`src/rtl/spi_target_wb.sv`:
```
// spi_target_wb: Wishbone-attached SPI target, mode 0, MSB first, 8-bit words.
// MOSI bytes land in an RX FIFO; MISO bytes come from a TX FIFO. The SPI pins
// are oversampled by clk_i through synchronizer chains; all logic is on clk_i.
module spi_target_wb #(
    parameter int FIFO_DEPTH  = 4,
    parameter int SYNC_STAGES = 2
) (
    input  logic        clk_i,
    input  logic        rst_i,
    input  logic [31:0] adr_i,
    input  logic [31:0] dat_i,
    output logic [31:0] dat_o,
    input  logic [3:0]  sel_i,
    input  logic        cyc_i,
    input  logic        stb_i,
    input  logic        we_i,
    output logic        ack_o,
    output logic        IRQ,
    input  logic        sclk,
    input  logic        csb,
    input  logic        mosi,
    output logic        miso,
    output logic        miso_oe
);
    localparam int PW = $clog2(FIFO_DEPTH);
    localparam int CW = PW + 1;
    localparam logic [CW-1:0] FULL = CW'(FIFO_DEPTH);

    typedef enum logic {IDLE, SHIFT} state_t;

    // Synchronizers; sclk/csb carry one extra flop for edge detection.
    logic [SYNC_STAGES:0]   sclk_pipe_q, sclk_pipe_d, csb_pipe_q, csb_pipe_d;
    logic [SYNC_STAGES-1:0] mosi_pipe_q, mosi_pipe_d;

    logic        ack_q, ack_d, irq_q, irq_d, miso_q, miso_d;
    logic [31:0] dat_q, dat_d;
    logic [2:0]  ctrl_q, ctrl_d;     // {end_ie, rx_ie, enable}
    logic [2:0]  sticky_q, sticky_d; // {frame_end, tx_unf, rx_ovf}
    state_t      state_q, state_d;
    logic [2:0]  bitcnt_q, bitcnt_d;
    logic        pend_q, pend_d;
    logic [7:0]  rx_shift_q, rx_shift_d, tx_shift_q, tx_shift_d;

    logic [FIFO_DEPTH-1:0][7:0] rx_mem_q, rx_mem_d, tx_mem_q, tx_mem_d;
    logic [PW-1:0] rx_wptr_q, rx_wptr_d, rx_rptr_q, rx_rptr_d;
    logic [PW-1:0] tx_wptr_q, tx_wptr_d, tx_rptr_q, tx_rptr_d;
    logic [CW-1:0] rx_cnt_q, rx_cnt_d, tx_cnt_q, tx_cnt_d;

    logic sclk_s, sclk_p, csb_s, csb_p, mosi_s;
    logic sclk_rise, sclk_fall, csb_rise, csb_fall, en;
    logic wb_req, rx_pop, tx_push, tx_accept, rx_push, rx_push_req;
    logic tx_load, tx_pop, set_end, set_unf, set_ovf;
    logic [2:0] w1c;
    logic [7:0] status, rx_byte;
    logic unused;

    assign unused = ^{sel_i, adr_i[31:4], adr_i[1:0], dat_i[31:8]};

    assign sclk_pipe_d = {sclk_pipe_q[SYNC_STAGES-1:0], sclk};
    assign csb_pipe_d  = {csb_pipe_q[SYNC_STAGES-1:0], csb};
    assign mosi_pipe_d = {mosi_pipe_q[SYNC_STAGES-2:0], mosi};

    assign sclk_s    = sclk_pipe_q[SYNC_STAGES-1];
    assign sclk_p    = sclk_pipe_q[SYNC_STAGES];
    assign csb_s     = csb_pipe_q[SYNC_STAGES-1];
    assign csb_p     = csb_pipe_q[SYNC_STAGES];
    assign mosi_s    = mosi_pipe_q[SYNC_STAGES-1];
    assign sclk_rise = sclk_s & ~sclk_p;
    assign sclk_fall = ~sclk_s & sclk_p;
    assign csb_rise  = csb_s & ~csb_p;
    assign csb_fall  = ~csb_s & csb_p;
    assign en        = ctrl_q[0];
    assign rx_byte   = {rx_shift_q[6:0], mosi_s};

    assign ack_o   = ack_q;
    assign dat_o   = dat_q;
    assign IRQ     = irq_q;
    assign miso_oe = en & ~csb_s;
    assign miso    = miso_oe & miso_q;

    // Wishbone register decode: one ack per strobe, side effects on the ack cycle.
    always_comb begin
        wb_req  = cyc_i & stb_i & ~ack_q;
        ack_d   = wb_req;
        dat_d   = '0;
        ctrl_d  = ctrl_q;
        rx_pop  = 1'b0;
        tx_push = 1'b0;
        w1c     = '0;
        status  = {sticky_q, en & ~csb_s, tx_cnt_q == FULL, tx_cnt_q == '0,
                   rx_cnt_q == FULL, rx_cnt_q == '0};
        if (wb_req) begin
            if (we_i) begin
                case (adr_i[3:2])
                    2'd1:    tx_push = 1'b1;
                    2'd2:    w1c = dat_i[7:5];
                    2'd3:    ctrl_d = dat_i[2:0];
                    default: ;
                endcase
            end else begin
                case (adr_i[3:2])
                    2'd0: if (rx_cnt_q != '0) begin
                        dat_d  = {24'd0, rx_mem_q[rx_rptr_q]};
                        rx_pop = 1'b1;
                    end
                    2'd2:    dat_d = {24'd0, status};
                    2'd3:    dat_d = {29'd0, ctrl_q};
                    default: ;
                endcase
            end
        end
    end

    // SPI engine: frame tracking, bit counting and the two shifters.
    always_comb begin
        state_d     = state_q;
        bitcnt_d    = bitcnt_q;
        pend_d      = pend_q;
        rx_shift_d  = rx_shift_q;
        tx_shift_d  = tx_shift_q;
        tx_load     = 1'b0;
        tx_pop      = 1'b0;
        rx_push_req = 1'b0;
        set_end     = 1'b0;
        set_unf     = 1'b0;
        case (state_q)
            IDLE: if (csb_fall && en) begin
                state_d  = SHIFT;
                bitcnt_d = '0;
                pend_d   = 1'b0;
                tx_load  = 1'b1;
            end
            SHIFT: if (csb_rise || !en) begin
                // Partial bytes are simply dropped with the counter.
                state_d  = IDLE;
                bitcnt_d = '0;
                pend_d   = 1'b0;
                set_end  = csb_rise;
            end else if (sclk_rise) begin
                rx_shift_d = rx_byte;
                bitcnt_d   = bitcnt_q + 3'd1;
                if (bitcnt_q == 3'd7) begin
                    rx_push_req = 1'b1;
                    pend_d      = 1'b1;
                end
            end else if (sclk_fall) begin
                if (pend_q) begin
                    tx_load = 1'b1;
                    pend_d  = 1'b0;
                end else begin
                    tx_shift_d = {tx_shift_q[6:0], 1'b0};
                end
            end
        endcase
        if (tx_load) begin
            if (tx_cnt_q != '0) begin
                tx_shift_d = tx_mem_q[tx_rptr_q];
                tx_pop     = 1'b1;
            end else begin
                tx_shift_d = 8'h00;
                set_unf    = 1'b1;
            end
        end
        miso_d = (state_q == SHIFT) ? tx_shift_q[7] : 1'b0;
    end

    // FIFO bookkeeping, sticky flags and interrupt level.
    always_comb begin
        rx_push = 1'b0;
        set_ovf = 1'b0;
        if (rx_push_req) begin
            // A pop in the same cycle frees the slot for the push.
            if (rx_cnt_q != FULL || rx_pop) rx_push = 1'b1;
            else                            set_ovf = 1'b1;
        end
        tx_accept = tx_push && (tx_cnt_q != FULL || tx_pop);

        rx_mem_d = rx_mem_q;
        if (rx_push) rx_mem_d[rx_wptr_q] = rx_byte;
        rx_wptr_d = rx_wptr_q + PW'(rx_push);
        rx_rptr_d = rx_rptr_q + PW'(rx_pop);
        rx_cnt_d  = rx_cnt_q + CW'(rx_push) - CW'(rx_pop);

        tx_mem_d = tx_mem_q;
        if (tx_accept) tx_mem_d[tx_wptr_q] = dat_i[7:0];
        tx_wptr_d = tx_wptr_q + PW'(tx_accept);
        tx_rptr_d = tx_rptr_q + PW'(tx_pop);
        tx_cnt_d  = tx_cnt_q + CW'(tx_accept) - CW'(tx_pop);

        // Set events win over a same-cycle clear.
        sticky_d = (sticky_q & ~w1c) | {set_end, set_unf, set_ovf};
        irq_d    = (ctrl_q[1] & (rx_cnt_q != '0)) | (ctrl_q[2] & sticky_q[2]);
    end

    // State registers with synchronous reset.
    always_ff @(posedge clk_i) begin
        if (rst_i) begin
            sclk_pipe_q <= '0;
            csb_pipe_q  <= '1;
            mosi_pipe_q <= '0;
            ack_q       <= 1'b0;
            dat_q       <= '0;
            irq_q       <= 1'b0;
            miso_q      <= 1'b0;
            ctrl_q      <= '0;
            sticky_q    <= '0;
            state_q     <= IDLE;
            bitcnt_q    <= '0;
            pend_q      <= 1'b0;
            rx_shift_q  <= '0;
            tx_shift_q  <= '0;
            rx_mem_q    <= '0;
            tx_mem_q    <= '0;
            rx_wptr_q   <= '0;
            rx_rptr_q   <= '0;
            rx_cnt_q    <= '0;
            tx_wptr_q   <= '0;
            tx_rptr_q   <= '0;
            tx_cnt_q    <= '0;
        end else begin
            sclk_pipe_q <= sclk_pipe_d;
            csb_pipe_q  <= csb_pipe_d;
            mosi_pipe_q <= mosi_pipe_d;
            ack_q       <= ack_d;
            dat_q       <= dat_d;
            irq_q       <= irq_d;
            miso_q      <= miso_d;
            ctrl_q      <= ctrl_d;
            sticky_q    <= sticky_d;
            state_q     <= state_d;
            bitcnt_q    <= bitcnt_d;
            pend_q      <= pend_d;
            rx_shift_q  <= rx_shift_d;
            tx_shift_q  <= tx_shift_d;
            rx_mem_q    <= rx_mem_d;
            tx_mem_q    <= tx_mem_d;
            rx_wptr_q   <= rx_wptr_d;
            rx_rptr_q   <= rx_rptr_d;
            rx_cnt_q    <= rx_cnt_d;
            tx_wptr_q   <= tx_wptr_d;
            tx_rptr_q   <= tx_rptr_d;
            tx_cnt_q    <= tx_cnt_d;
        end
    end
endmodule

```
`config.mk`:
```
export PLATFORM = ihp-sg13g2
export DESIGN_NAME = spi_target_wb
export DESIGN_NICKNAME = d
export VERILOG_FILES = /design/src/rtl/spi_target_wb.sv
export SDC_FILE = /design/constraint.sdc
export NUM_CORES = 1
export LEC_CHECK = 0
export ABC_AREA = 0
export BUFFER_PORTS_ARGS = -buffer_cell sg13g2_buf_2
export CORE_UTILIZATION = 61
export CTS_BUF_LIST = sg13g2_buf_8 sg13g2_buf_16
export DETAILED_ROUTE_END_ITERATION = 10
export PLACE_DENSITY = 0.86
export SYNTH_ARGS = -nofsm -noshare
export SYNTH_HDL_FRONTEND = slang
export SYNTH_SLANG_ARGS = --single-unit
```
`constraint.sdc`:
```
create_clock -name clk_i -period 4.1 [get_ports clk_i]
set_clock_uncertainty 0.1 [all_clocks]
set_input_delay 0.41 -clock clk_i [delete_from_list [all_inputs] [get_ports clk_i]]
set_output_delay 0.41 -clock clk_i [all_outputs]
set_load 0.02 [all_outputs]
```
## After elaboration in Yosys (flattened, before gate mapping)

Index checks and enable logic that the tools add are counted.

- Div/mod/pow operators: 0
- Add/sub/neg operators: 9
- Reductions and logical operators: 22
- Eq/ne operators: 15
- Muxes and demuxes: 61
- $mul: 0
- Shift operators: 0
- Magnitude comparators: 6
- Bitwise operators: 22

Operators with widths:

| operator | number |
|---|---|
| two-way mux 8 bit | 12 |
| bitwise mux 32 bit | 2 |
| binary-select mux 8 bit (select 2 bit) | 2 |
| demux 8 bit (select 2 bit) | 2 |
| two-way mux 1 bit | 32 |
| case mux 8 bit (3 select lines) | 1 |
| two-way mux 3 bit | 6 |
| less-than comparator 2 x 3 -> 1 bit, second input constant | 4 |
| AND 1 bit | 10 |
| equality test 3 bit, second input constant | 3 |
| AND reduction 3 bit | 3 |
| adder 2 x 1 -> 2 bit | 4 |
| NOT 1 bit | 8 |
| adder 3 x 1 -> 3 bit | 2 |
| zero test 3 bit | 2 |
| != test 3 bit, second input constant | 2 |
| case mux 1 bit (2 select lines) | 3 |
| case mux 3 bit (2 select lines) | 1 |
| nonzero test 3 bit | 2 |
| subtractor 3 x 1 -> 3 bit | 2 |
| AND reduction 5 bit | 1 |
| equality test 2 bit, second input constant | 2 |
| >= comparator 2 x 1 -> 1 bit, second input constant | 2 |
| logical AND 1 bit | 4 |
| other kinds (18) | 23 |

- Bits in writable memories: 0
- Bits in latches: 0
- Bits in read-only memories: 0
- Input port bits: 76
- Word-level logic and storage cells: 163
- Output and inout port bits: 36
- Memories kept: 0
- Bits in registers: 147

## Depth between registers and ports, before layout

Gate-level depths: netlist of run 1.

- Depth in word-level cells: 11
- Depth in mapped cells: 8
- Gate-level depth less buffers: 5

## Worst setup path before layout of run 1

No wires, ideal clock.

- Path kind: input to register
- Start: in cyc_i
- End: reg rx_mem_q[0] (netlist bit)
- Data arrival time: 1.367 ns
- Stages: 8
- Required time: 3.878 ns
- Path buffers: 3
- Path slack: 2.511 ns
- Library setup time: 0.122 ns
- Cell sequence: nand3b_1 -> buf_2 -> or4_1 -> buf_2 -> and2_1 -> nor4_2 -> buf_2 -> mux2_1

- Longest elaborated chain between the ends: 6

Ends and longest elaborated chain:

| element | RTL line | text |
|---|---|---|
| from (decl) | 14 | `input logic cyc_i,` |
| AND 1 bit (2 in series) | 83 | `wb_req = cyc_i & stb_i & ~ack_q;` |
| two-way mux 1 bit | 92 | `if (wb_req) begin` |
| logical OR 1 bit | 173 | `if (rx_cnt_q != FULL \|\| rx_pop) rx_push = 1'b1;` |
| two-way mux 1 bit | 173 |  |
| two-way mux 1 bit | 171 | `if (rx_push_req) begin` |
| to (signal assigned) | 235 | `rx_mem_q <= rx_mem_d;` |
| to (decl) | 44 | `logic [FIFO_DEPTH-1:0][7:0] rx_mem_q, rx_mem_d, tx_mem_q, tx_mem_d;` |

Every way passes these cells.
A chain may end at the register's enable or synchronous reset.

## Worst setup path after layout of run 1

- Start: reg ctrl_q[0]
- End: reg tx_mem_q[8] (netlist bit)

- Longest elaborated chain between the ends: 7
- Elaborated cells on any way between the ends: 9
- Those cells by class: mux: 4; reduce/logical: 5

Ends and longest elaborated chain:

| element | RTL line | text |
|---|---|---|
| from (decl) | 37 | `logic [2:0] ctrl_q, ctrl_d;` |
| from (signal assigned) | 228 | `ctrl_q <= ctrl_d;` |
| zero test 1 bit | 133 | `SHIFT: if (csb_rise \|\| !en) begin` |
| logical OR 1 bit | 133 |  |
| two-way mux 1 bit | 133 |  |
| case mux 1 bit (2 select lines) (*) | 126 | `case (state_q)` |
| two-way mux 1 bit (*) | 155 | `if (tx_load) begin` |
| logical OR 1 bit (*) | 176 | `tx_accept = tx_push && (tx_cnt_q != FULL \|\| tx_pop);` |
| logical AND 1 bit (*) | 176 |  |
| to (signal assigned) | 236 | `tx_mem_q <= tx_mem_d;` |
| to (decl) | 44 |  |

Mark *: on every way between the ends. The rest lies on a longest branch, timed or not.

==> results.txt, run 1 <==
Antenna Violating Nets Remaining: 0
Max-fanout violation count: 1
Clock power share: 48.9%
Worst reg-to-reg setup slack: 1.99 ns
Final WL: 21,500 um
Failing checks: max-fanout violations
Avg Vias per Cell: 5.99
Core Area: 18,700 um^2
Count of different cell masters after synthesis: 39
DP Wirelength: 14,900 um
WS Path Type: reg2reg
# IOs: 112
Crit end category: register
Root Buffer: buf_8
TritonRoute pass-1 iters: 4
DR WL/cell: 26.5 um
Dpl cells: 756
Final setup violation count: 0
Worst Path Arrival: 2.25 ns
DR iter-0 viols: 336
R2R cell count: 6
Max Used Layer: Metal4
Worst-path fanout max: 8
Max Slew Vio Count: 0
Num rows: 36
Critical Path RT: 4.24 ns
Final period utilization: 51.5%
P_int: 0.00280 W
Initial core utilization: 62.1%
Cell depth of the worst min-delay path: 2
Area of the multi-input gates: 4900 um^2
Setup TNS: 0 ns
Post-CTS Setup Bufs: 0
Final core occ: 75.4%
Die area: 30,000 um^2
Largest net degree at the start of global routing: 17
Clock buffer depth: 3
Pleak: 394 nW
Hold Slack: 0.0966 ns
Diodes inserted: 0
Syn Inst Count: 619
Total gr overflow: 0
Metal3 wire length: 8170 um
Routability cong.: 0.464
Pwr/cell area: 235 nW/um^2
Fin crit period: 2.11 ns
FF-to-FF Start: ctrl_q[0]
Chip Height: 173 um
Fmax achieved: 0.473 GHz
Post-synthesis cell area: 11,600 um^2
Clock Latency Late Sink: 0.37 ns
Worst Hold Endpoint: sclk_pipe_q[0]
RR Endpoint: tx_mem_q[8]
PortBufs: 29
Vias in the first global route: 4,942
Status: finished with violations
Via count: 4,851
CP Launch Point: ctrl_q[0]
Final-stage net count: 883
Clock sinks: 123
Metal4 WL: 1060 um
Layout area overhead: 21.4%
Worst Setup Start Kind: register
Global-route wire length before repair: 34,100 um
IR drop worst, VDD: 3.96 mV
# Max-Cap Violations: 0
Hold Crit Class: in2reg
Max-slew headroom: 68.3%
H-tree depth: 5
Synth Register Bits: 123
Hold-fix buffer count after cts: 0
Clk slew on worst S/H paths: 0.02 ns
Hold Startpoint: sclk
CTS tree: done
Seq/Total Area, Yosys: 51.8%
Seq. cell area: 6030 um^2
Fin. Hold Viols: 0
Post-route insts no fill: 810
Seq pwr share: 49.1%
Comb pwr share: 2.1%
Cts repair resizes: 0
Switch share: 15.7%
Share of post-route cells with drive strength above 1: 10.6%
TritonCTS Buffers: 49
Tightest Pin Transition: 0.795 ns
NetSw: 0.000522 W
Syn_area_per_cell: 18.8 um^2
GRT Total Usage: 9.93%
Unrepaired setup endpoints after global routing: false
Total power: 0.00333 W
Die W: 173 um
Metal2 wire length: 12,200 um
# DRC: 0
Fill count: 716
Tap cells: 0
Ys Warns: 1
Initial antenna violation count: 0
==> power by group through the flow <==
stage	clock, W	combinational, W	sequential, W
after CTS	0.00163	0.0000642	0.00163
after global placement	0	0.0000611	0.00164
after global routing	0.00169	0.0000769	0.00163
after floorplan	0	0.0000517	0.00164
after detailed placement	0	0.0000633	0.00164
final	0.00163	0.0000689	0.00163
==> worst max-delay path, cell delays in order, from the launching register on <==
cell      delay [ns]
dfrbpq_1        0.25
buf_1           0.17
nand2_2         0.08
or4_1           0.29
nand3_1         0.14
nand4_1         0.67
mux2_1          0.28
==> metal layers <==
metal / global-route usage (%) / vias to the layer above
Metal1: - / 2462
Metal2: 28.0 / 2217
Metal3: 13.1 / 172
Metal4: 0.390 / 0
Metal5: 0 / -
==> final cells by class <==
class	instances	share of cell area, %
Sequential cell	123	42.6
Multi-Input combinational cell	405	34.7
Clock buffer	49	10.6
Tie cell	147	7.55
Timing Repair Buffer	62	3.56
Inverter	19	0.732
Clock inverter	5	0.193
==> worst max path at each step <==
| stage | end | slack [ns] | depth (start not counted) |
|---|---|---|---|
| floorplan | rx_mem_q[0] | 2.51 | 8 |
| global placement | rx_mem_q[5] | 1.87 | 6 |
| detailed placement | rx_mem_q[20] | 1.83 | 6 |
| CTS | tx_mem_q[8] | 2.00 | 6 |
| global route | tx_mem_q[8] | 1.86 | 6 |
| finish | tx_mem_q[8] | 1.99 | 6 |
==> cell usage after synthesis, drive strengths merged <==
cell,number,share of area (%)
nor3,9,0.76
nand4,10,0.94
nor2,37,2.3
dfrbpq,123,52
or4,4,0.50
and3,4,0.44
nor4,6,0.75
nor2b,93,7.3
a21oi,36,2.9
a21o,5,0.55
tiehi,1,0.062
xor2,1,0.12
or2,5,0.39
nand3b,9,0.98
a22oi,12,1.1
or3,3,0.33
tielo,1,0.062
a221oi,7,0.87
nand2b,8,0.62
and2,7,0.55
buf,70,5.1
mux4,16,5.2
o21ai,12,0.94
nand3,13,1.0
nand2,34,2.2
mux2,69,11
inv,19,0.89
and4,1,0.12
xnor2,4,0.50
==> cells in the final DEF (no fill, tap or decap), types with 4 or more instances in the layout <==
cell and instances:
buf_8 33, or4_1 4, mux4_1 16, a21o_1 5, buf_1 33, a221oi_1 7
xnor2_1 4, tiehi 123, buf_16 16, buf_2 29, nor4_1 4, nor2_1 36
nand2b_1 8, inv_1 24, nand3b_1 9, or2_1 5, o21ai_1 12, dfrbpq_1 123
nor3_1 8, a21oi_1 35, nand2_1 33, nand3_1 13, tielo 24, mux2_1 69
nand4_1 10, and2_1 7, a22oi_1 12, nor2b_1 92
==> logic make-up after synthesis <==
| group | count (synthesis) | synth area share [%] |
|---|---|---|
| DFF | 123 | 51.8 |
| xor gates and xnor gates | 5 | 0.624 |
| and+or+nand+nor | 243 | 19.2 |
| other | 2 | 0.125 |
| buffers and inverters | 89 | 5.97 |
| AOI/OAI and AO/OA | 72 | 6.33 |
| muxes | 85 | 16.0 |
==> per-stage QoR <==
stage | area, um^2 | worst slack [ns]
after detailed placement | 12600 | 1.83
after global routing | 14100 | 1.86
final | 14100 | 1.99
after CTS | 14100 | 2.00
after global placement | 12600 | 1.87
after floorplan | 12700 | 2.51
==> flip-flops by register name, summed over array words and instances, names as in the netlist, 3 cells and up <==
signal       flops
ctrl_q           3
rx_cnt_q         3
tx_mem_q        32
tx_shift_q       8
rx_shift_q       7
csb_pipe_q       3
sticky_q         3
bitcnt_q         3
tx_cnt_q         3
sclk_pipe_q      3
dat_o            8
rx_mem_q        32
No activity file was read; power rests on OpenSTA's default activity.
==> inputs of run 2 (changes only) <==
--- a/config.mk
+++ b/config.mk
@@ -5,12 +5,12 @@
 export SDC_FILE = /design/constraint.sdc
 export NUM_CORES = 1
 export LEC_CHECK = 0
-export ABC_AREA = 0
+export ABC_AREA = 1
 export BUFFER_PORTS_ARGS = -buffer_cell sg13g2_buf_2
-export CORE_UTILIZATION = 61
+export CORE_UTILIZATION = 56
 export CTS_BUF_LIST = sg13g2_buf_8 sg13g2_buf_16
 export DETAILED_ROUTE_END_ITERATION = 10
-export PLACE_DENSITY = 0.86
+export PLACE_DENSITY = 0.81
 export SYNTH_ARGS = -nofsm -noshare
 export SYNTH_HDL_FRONTEND = slang
 export SYNTH_SLANG_ARGS = --single-unit
==> constraint.sdc (replaced) <==
create_clock -name clk_i -period 1.99 [get_ports clk_i]
set_clock_uncertainty 0.1 [all_clocks]
set_input_delay 0.199 -clock clk_i [delete_from_list [all_inputs] [get_ports clk_i]]
set_output_delay 0.199 -clock clk_i [all_outputs]
set_load 0.02 [all_outputs]
==> run 2 against run 1 <==
Compared with the run above: the run still ends with max-fanout violations unresolved; non-clock buffer count increased by 30; clock power increased by 100%; fmax increased by 23%; register-to-register slack got worse by 1.7 ns; setup slack got worse by 1.7 ns; sequential cell count unchanged; total power increased by 110%; largest cell class unchanged; wire length decreased by 5.7%; final cell count increased by 12%.
==> results.txt, run 2 <==
Status: finished with violations (unchanged)
Failing checks: max-fanout violations (unchanged)
# DRC: 0 (unchanged)
CP Launch Point: ctrl_q[0] (unchanged)
FF-to-FF Start: ctrl_q[0] (unchanged)
Crit end category: register (unchanged)
TritonRoute pass-1 iters: 4 (unchanged)
Hold Startpoint: dat_i[1] (was sclk)
Fill count: 797 (was 716)
H-tree depth: 5 (unchanged)
Ys Warns: 1 (unchanged)
Metal4 usage: 0.0595% (was 0.390%)
Syn_area_per_cell: 16.0 um^2 (was 18.8 um^2)
Vias in the first global route: 5,111 (was 4,942)
Global route hottest layer: Metal2 (unchanged)
Design area: 13,700 um^2 (was 14,100 um^2)
Max-slew headroom: 86.6% (was 68.3%)
Layout area overhead: 26.6% (was 21.4%)
Fin. Hold Viols: 0 (unchanged)
Routability cong.: 0.533 (was 0.464)
Via count: 5,164 (was 4,851)
Synth top area cells: dfrbpq_1, a21oi_1, o21ai_1 (was dfrbpq_1, mux2_1, nor2b_1)
Most frequent cells in the layout: a21oi_1, dfrbpq_1, tiehi, o21ai_1, inv_1 (was dfrbpq_1, tiehi, nor2b_1, mux2_1, nor2_1)
Count of different cell masters after synthesis: 29 (was 39)
Worst Hold Endpoint: tx_mem_q[1] (was sclk_pipe_q[0])
WS Path Type: reg2reg (unchanged)
Clock buffer depth: 3 (unchanged)
Seq/Total Area, Yosys: 55.7% (was 51.8%)
Initial antenna violation count: 0 (unchanged)
Hold Slack: 0.0191 ns (was 0.0966 ns)
CP cell instances: inv_2 > nor2_2 > nand3_1 > nand3_1 > nand2_2 > inv_1 > nand2_2 > nor2_2 > buf_2 > o21ai_1 > a21oi_1 (was buf_1 > nand2_2 > or4_1 > nand3_1 > nand4_1 > mux2_1)
IR drop worst, VDD: 9.88 mV (was 3.96 mV)
DR WL/cell: 22.3 um (was 26.5 um)
Diodes inserted: 0 (unchanged)
Commonest non-fill, non-tap cell in the layout: a21oi_1
Setup TNS: 0 ns (unchanged)
# IOs: 112 (unchanged)
Top-count cell post-synth: a21oi_1 (was dfrbpq_1)
Cell depth of the worst min-delay path: 3 (was 2)
Tightest Pin Transition: 0.335 ns (was 0.795 ns)
Num rows: 36 (unchanged)
Unrepaired setup endpoints after global routing: false (unchanged)
CTS tree: done (unchanged)
Post-DP Area: 12,000 um^2 (was 12,600 um^2)
Pleak: 419 nW (was 394 nW)
Antenna Violating Nets Remaining: 0 (unchanged)
Clock sinks: 123 (unchanged)
Final period utilization: 86.2% (was 51.5%)
Global-route wire length before repair: 33,400 um (was 34,100 um)
Post-synthesis cell area: 10,800 um^2 (was 11,600 um^2)
GRT Total Usage: 9.31% (was 9.93%)
Share of post-route cells with drive strength above 1: 11.5% (was 10.6%)
Hold Crit Class: in2reg (unchanged)
TritonCTS Buffers: 49 (unchanged)
Synth cell count leaders: a21oi_1, dfrbpq_1, o21ai_1 (was dfrbpq_1, nor2b_1, mux2_1)
Final setup violation count: 0 (unchanged)
Total gr overflow: 0 (unchanged)
Max-fanout violation count: 1 (unchanged)
Largest net degree at the start of global routing: 17 (unchanged)
Yosys top cell by area: dfrbpq_1 (unchanged)
DP Wirelength: 14,300 um (was 14,900 um)
Top-area cell type share of the netlist area: 55.7% (was 51.8%)
Biggest registers after layout: rx_mem_q x32, tx_mem_q x32 (unchanged)
Final WL: 20,200 um (was 21,500 um)
RR Endpoint: tx_mem_q[8] (unchanged)
Fin crit period: 1.71 ns (was 2.11 ns)
Worst Path Arrival: 1.84 ns (was 2.25 ns)
Synth Register Bits: 123 (unchanged)
Syn Inst Count: 675 (was 619)
Worst Setup Start Kind: register (unchanged)
Main flop type after synthesis: dfrbpq_1 (unchanged)
# Max-Cap Violations: 0 (unchanged)
Initial core utilization: 57.5% (was 62.1%)
Worst-path fanout max: 8 (unchanged)
Metal3 Usage GRT: 12.4% (was 13.1%)
Avg Vias per Cell: 5.69 (was 5.99)
Pwr/cell area: 500 nW/um^2 (was 235 nW/um^2)
Die W: 174 um (was 173 um)
CP max stage cell: dfrbpq_1 (was nand4_1)
Tap cells: 0 (unchanged)
Clock Latency Late Sink: 0.36 ns (was 0.37 ns)
Max Slew Vio Count: 0 (unchanged)
DR iter-0 viols: 366 (was 336)
R2R cell count: 11 (was 6)
Die area: 30,300 um^2 (was 30,000 um^2)
Root Buffer: buf_8 (unchanged)
Metal2 Use GR: 26.5% (was 28.0%)
Fmax achieved: 0.583 GHz (was 0.473 GHz)
Cts repair resizes: 0 (unchanged)
Chip Height: 174 um (was 173 um)
Critical Path RT: 2.11 ns (was 4.24 ns)
Crit-path max cell delay: 0.22 ns (was 0.67 ns)
Clk slew on worst S/H paths: 0.02 ns (about the same)
Worst reg-to-reg setup slack: 0.28 ns (was 1.99 ns)
PortBufs: 29 (unchanged)
Core Area: 18,800 um^2 (was 18,700 um^2)
Final-stage net count: 981 (was 883)
[run 2: metal layers]
metal   part of all wire (%)  routed length [um]  vias up
Metal1                     -                   -     2668
Metal4                   5.1                1040        2
Metal5                 0.079                  16        -
Metal2                    56               11400     2324
Metal3                    39                7810      170
[run 2: layout make-up]
| class | instances | area, um^2 | share of cell area (%) |
|---|---|---|---|
| inverter | 76 | 419 | 3.06 |
| tie | 147 | 1070 | 7.80 |
| clock inverter | 5 | 27.2 | 0.199 |
| multi-input combinational | 416 | 3810 | 27.8 |
| timing repair buffer | 92 | 831 | 6.07 |
| clock buffer | 49 | 1500 | 11.0 |
| sequential | 123 | 6030 | 44.0 |
[run 2: kinds of logic (layout without fill, tap and decap cells)]
kind of cell	Yosys count	after routing	share of synthesized area, %
AO/OA/AOI/OAI	266	266	23.0
AND/OR/NAND/NOR	146	146	11.7
buffers and inverters	134	222	8.90
flip-flops	123	123	55.7
XOR/XNOR	4	4	0.537
other	2	147	0.134
[run 2: power breakdown]
group / internal [W] / switching [W]
logic: 0.0000393 / 0.000109
clock network: 0.00238 / 0.000939
registers: 0.00336 / 0.00000527
total: 0.00578 / 0.00105
[run 2: repair_timing]
item | 4_1_cts | 5_1_grt
endpoints found under the hold margin | 22 | 0
hold buffers | 10 | 0
setup buffers | 0 | 0
endpoints found under the setup margin | 0 | 0
[run 2: worst max path at each step]
stage                   end  slack (ns)  cells after the start
6_report        tx_mem_q[8]        0.28                     11
5_1_grt         tx_mem_q[4]         0.1                     11
4_1_cts         tx_mem_q[8]        0.28                     11
3_5_place_dp    tx_mem_q[4]        0.33                     11
3_3_place_gp   tx_mem_q[10]        0.37                     11
2_1_floorplan  rx_mem_q[26]        0.56                     13
[run 2: critical path: cells and delay by family, from the launching register on]
kind                   cells  cell delay [ns]
AOI/OAI and AO/OA          2             0.19
buffers and inverters      3             0.32
and+or+nand+nor            6             0.75
DFF                        1             0.22
[run 2: stage by stage]
stage	instances	total power (W)	util, %	worst slack, ns
finish	908	0.00684	72.7	0.275
global route	908	0.00701	72.7	0.0971
CTS	908	0.00685	72.7	0.284
detailed placement	844	0.00352	63.7	0.328
global placement	844	0.00351	63.7	0.374
floorplan	820	0.00349	-	0.556
==> inputs of run 3 (changes only) <==
--- a/config.mk
+++ b/config.mk
@@ -11,6 +11,7 @@
 export CTS_BUF_LIST = sg13g2_buf_8 sg13g2_buf_16
 export DETAILED_ROUTE_END_ITERATION = 10
 export PLACE_DENSITY = 0.81
+export SETUP_SLACK_MARGIN = 0.3
 export SYNTH_ARGS = -nofsm -noshare
 export SYNTH_HDL_FRONTEND = slang
 export SYNTH_SLANG_ARGS = --single-unit
==> run 3 against run 2 <==
Compared with the run above: the run still ends with max-fanout violations unresolved; sequential share of layout area fell by 0.39 points; critical path depth increased by 3; count of clock-buffer cells in the layout is the same; global-route usage about the same; final cell count is 0.77% higher; clock power barely moved; sequential cell count unchanged; register-to-register slack better by 0.13 ns; first-iteration DRC count shrank 18%; largest cell class unchanged; highest routed layer is now Metal4.
==> results.txt, run 3 (synthesized netlist as in run 2, its figures left out) <==
Critical Path RT: 2.12 ns (was 2.11 ns)
PortBufs: 29 (unchanged)
Largest net degree at the start of global routing: 17 (unchanged)
Root Buffer: buf_8 (unchanged)
Layout area overhead: 27.7% (was 26.6%)
CP cell instances: dlygate4sd3_1 > buf_2 > nand3_1 > nor2b_2 > nand2_1 > inv_1 > nand2_2 > inv_1 > nand2_2 > nor2_2 > buf_4 > buf_1 > o21ai_1 > a21oi_1 (was inv_2 > nor2_2 > nand3_1 > nand3_1 > nand2_2 > inv_1 > nand2_2 > nor2_2 > buf_2 > o21ai_1 > a21oi_1)
DR WL/cell: 22.4 um (was 22.3 um)
DR iter-0 viols: 301 (was 366)
Cell depth of the worst min-delay path: 3 (unchanged)
# IOs: 112 (unchanged)
Pwr/cell area: 496 nW/um^2 (was 500 nW/um^2)
P_int: 0.00579 W (was 0.00578 W)
Share of post-route cells with drive strength above 1: 13.0% (was 11.5%)
Max-slew headroom: 86.0% (was 86.6%)
Commonest non-fill, non-tap cell in the layout: a21oi_1 (unchanged)
Diodes inserted: 0 (unchanged)
Clock sinks: 123 (unchanged)
Most frequent cells in the layout: a21oi_1, dfrbpq_1, tiehi, o21ai_1, inv_1 (unchanged)
Max Slew Vio Count: 0 (unchanged)
Fin crit period: 1.59 ns (was 1.71 ns)
FF-to-FF Start: ctrl_q[0] (unchanged)
IR drop worst, VDD: 9.91 mV (was 9.88 mV)
Fmax achieved: 0.628 GHz (was 0.583 GHz)
Final setup violation count: 0 (unchanged)
Switch share: 15.5% (was 15.4%)
Fill count: 788 (was 797)
Clock power share: 48.6% (about the same)
Failing checks: max-fanout violations (unchanged)
Clk slew on worst S/H paths: 0.02 ns (about the same)
TritonRoute pass-1 iters: 8 (was 4)
TritonCTS Buffers: 49 (unchanged)
# Max-Cap Violations: 0 (unchanged)
Area of the multi-input gates: 3820 um^2 (was 3810 um^2)
Worst Hold Endpoint: tx_mem_q[1] (unchanged)
Setup TNS: 0 ns (unchanged)
Die area: 30,300 um^2 (unchanged)
Final core occ: 73.4% (was 72.7%)
Hold Crit Class: in2reg (unchanged)
Clock buffer depth: 3 (unchanged)
Clock Latency Late Sink: 0.36 ns (about the same)
Chip Height: 174 um (unchanged)
Fin. Hold Viols: 0 (unchanged)
Via count: 5,177 (was 5,164)
NetSw: 0.00106 W (was 0.00105 W)
Global-route wire length before repair: 33,400 um (about the same)
GRT Total Usage: 9.31% (about the same)
CP bufs+invs: 6 (was 3)
Vias in the first global route: 5,104 (was 5,111)
Total gr overflow: 0 (unchanged)
Antenna Violating Nets Remaining: 0 (unchanged)
Biggest registers after layout: rx_mem_q x32, tx_mem_q x32 (unchanged)
Crit end category: register (unchanged)
Final period utilization: 80.0% (was 86.2%)
CP delay by family, top: buffers and inverters (was simple AND/OR/NAND/NOR gates)
Initial core utilization: 57.5% (unchanged)
Max-fanout violation count: 1 (unchanged)
Num rows: 36 (unchanged)
Unrepaired setup endpoints after global routing: true (was false)
Core Area: 18,800 um^2 (unchanged)
Seq. cell area: 6030 um^2 (unchanged)
Status: finished with violations (unchanged)
Crit-path max cell delay: 0.36 ns (was 0.22 ns)
CP max stage cell: dlygate4sd3_1 (was dfrbpq_1)
Avg Vias per Cell: 5.66 (was 5.69)
Total power: 0.00685 W (was 0.00684 W)
Final WL: 20,500 um (was 20,200 um)
Worst Path Arrival: 1.73 ns (was 1.84 ns)
DP Wirelength: 14,300 um (unchanged)
RR Endpoint: tx_mem_q[28] (was tx_mem_q[8])
Worst-path fanout max: 8 (unchanged)
H-tree depth: 5 (unchanged)
Die W: 174 um (unchanged)
WS Path Type: in2reg (was reg2reg)
R2R cell count: 12 (was 11)
Initial antenna violation count: 0 (unchanged)
Pleak: 414 nW (was 419 nW)
Worst Setup Start Kind: input port (was register)
Comb pwr share: 2.2% (about the same)
Worst reg-to-reg setup slack: 0.41 ns (was 0.28 ns)
# DRC: 0 (unchanged)
Hold Startpoint: dat_i[1] (unchanged)
Seq pwr share: 49.2% (about the same)
Tightest Pin Transition: 0.350 ns (was 0.335 ns)
Final-stage net count: 988 (was 981)
Tap cells: 0 (unchanged)
CTS tree: done (unchanged)
Routability cong.: 0.533 (unchanged)
==> run 3: changes by cell type in the layout (fill, tap and decap cells not counted), sizes merged <==
cell | before | now
buf | 131 | 138
==> run 3: repair_timing <==
| item | 4_1_cts | 5_1_grt |
|---|---|---|
| setup endpoints to repair | 1 | 47 |
| pin swaps | 2 | 4 |
| setup buffers | 1 | 6 |
| hold buffers | 9 | 1 |
| hold endpoints to repair | 22 | 4 |
| gates resized for setup | 0 | 18 |
==> run 3: worst max path at each step <==
stage / startpoint / end / slack (ns) / cells after the start
3_5_place_dp: ctrl_q[0] / tx_mem_q[4] / 0.33 / 11
4_1_cts: ctrl_q[0] / tx_mem_q[4] / 0.30 / 11
5_1_grt: cyc_i / tx_mem_q[28] / 0.29 / 14
6_report: cyc_i / tx_mem_q[28] / 0.40 / 14
2_1_floorplan: ack_o / rx_mem_q[26] / 0.56 / 13
3_3_place_gp: ctrl_q[0] / tx_mem_q[10] / 0.37 / 11
==> run 3: per-stage QoR <==
step	setup WS, ns	instance area (um^2)	std cells	hold WS (ns)
after floorplan	0.556	11900	820	0.146
after global placement	0.374	12000	844	0.153
after detailed placement	0.328	12000	844	0.155
after CTS	0.297	13700	908	-0.0374
after global routing	0.294	13800	915	0.0283
final	0.397	13800	915	0.0197
==> run 3: final cells by class <==
| class | count | share of cell area, % |
|---|---|---|
| tie | 147 | 7.73 |
| clock buffer | 49 | 10.9 |
| clock inverter | 5 | 0.197 |
| sequential | 123 | 43.6 |
| multi-input combinational | 416 | 27.7 |
| inverter | 76 | 3.05 |
| timing repair buffer | 99 | 6.79 |
==> run 3: worst register-to-register path, stage by stage (launching register included) <==
cell      delay, ns
dfrbpq_1       0.22
inv_2          0.05
nor2_2         0.12
nand3_1        0.14
nand3_1        0.11
nand2_2        0.10
inv_1          0.09
nand2_2        0.08
nor2_2         0.07
buf_4          0.13
buf_1          0.09
o21ai_1        0.08
a21oi_1        0.07
==> run 3: power by group through the flow <==
stage	Clock, W	Combinational (W)	Sequential [W]
finish	0.00333	0.000150	0.00337
global route	0.00348	0.000166	0.00337
CTS	0.00335	0.000137	0.00337
detailed placement	0	0.000124	0.00339
global placement	0	0.000121	0.00339
floorplan	0	0.0000987	0.00339
==> run 3: layer usage <==
| metal | track usage [%] | vias up | wire length (um) |
|---|---|---|---|
| Metal5 | 0 | - | 0 |
| Metal4 | 0.0595 | 0 | 631 |
| Metal3 | 12.4 | 141 | 7860 |
| Metal2 | 26.5 | 2355 | 12000 |
| Metal1 | - | 2681 | - |
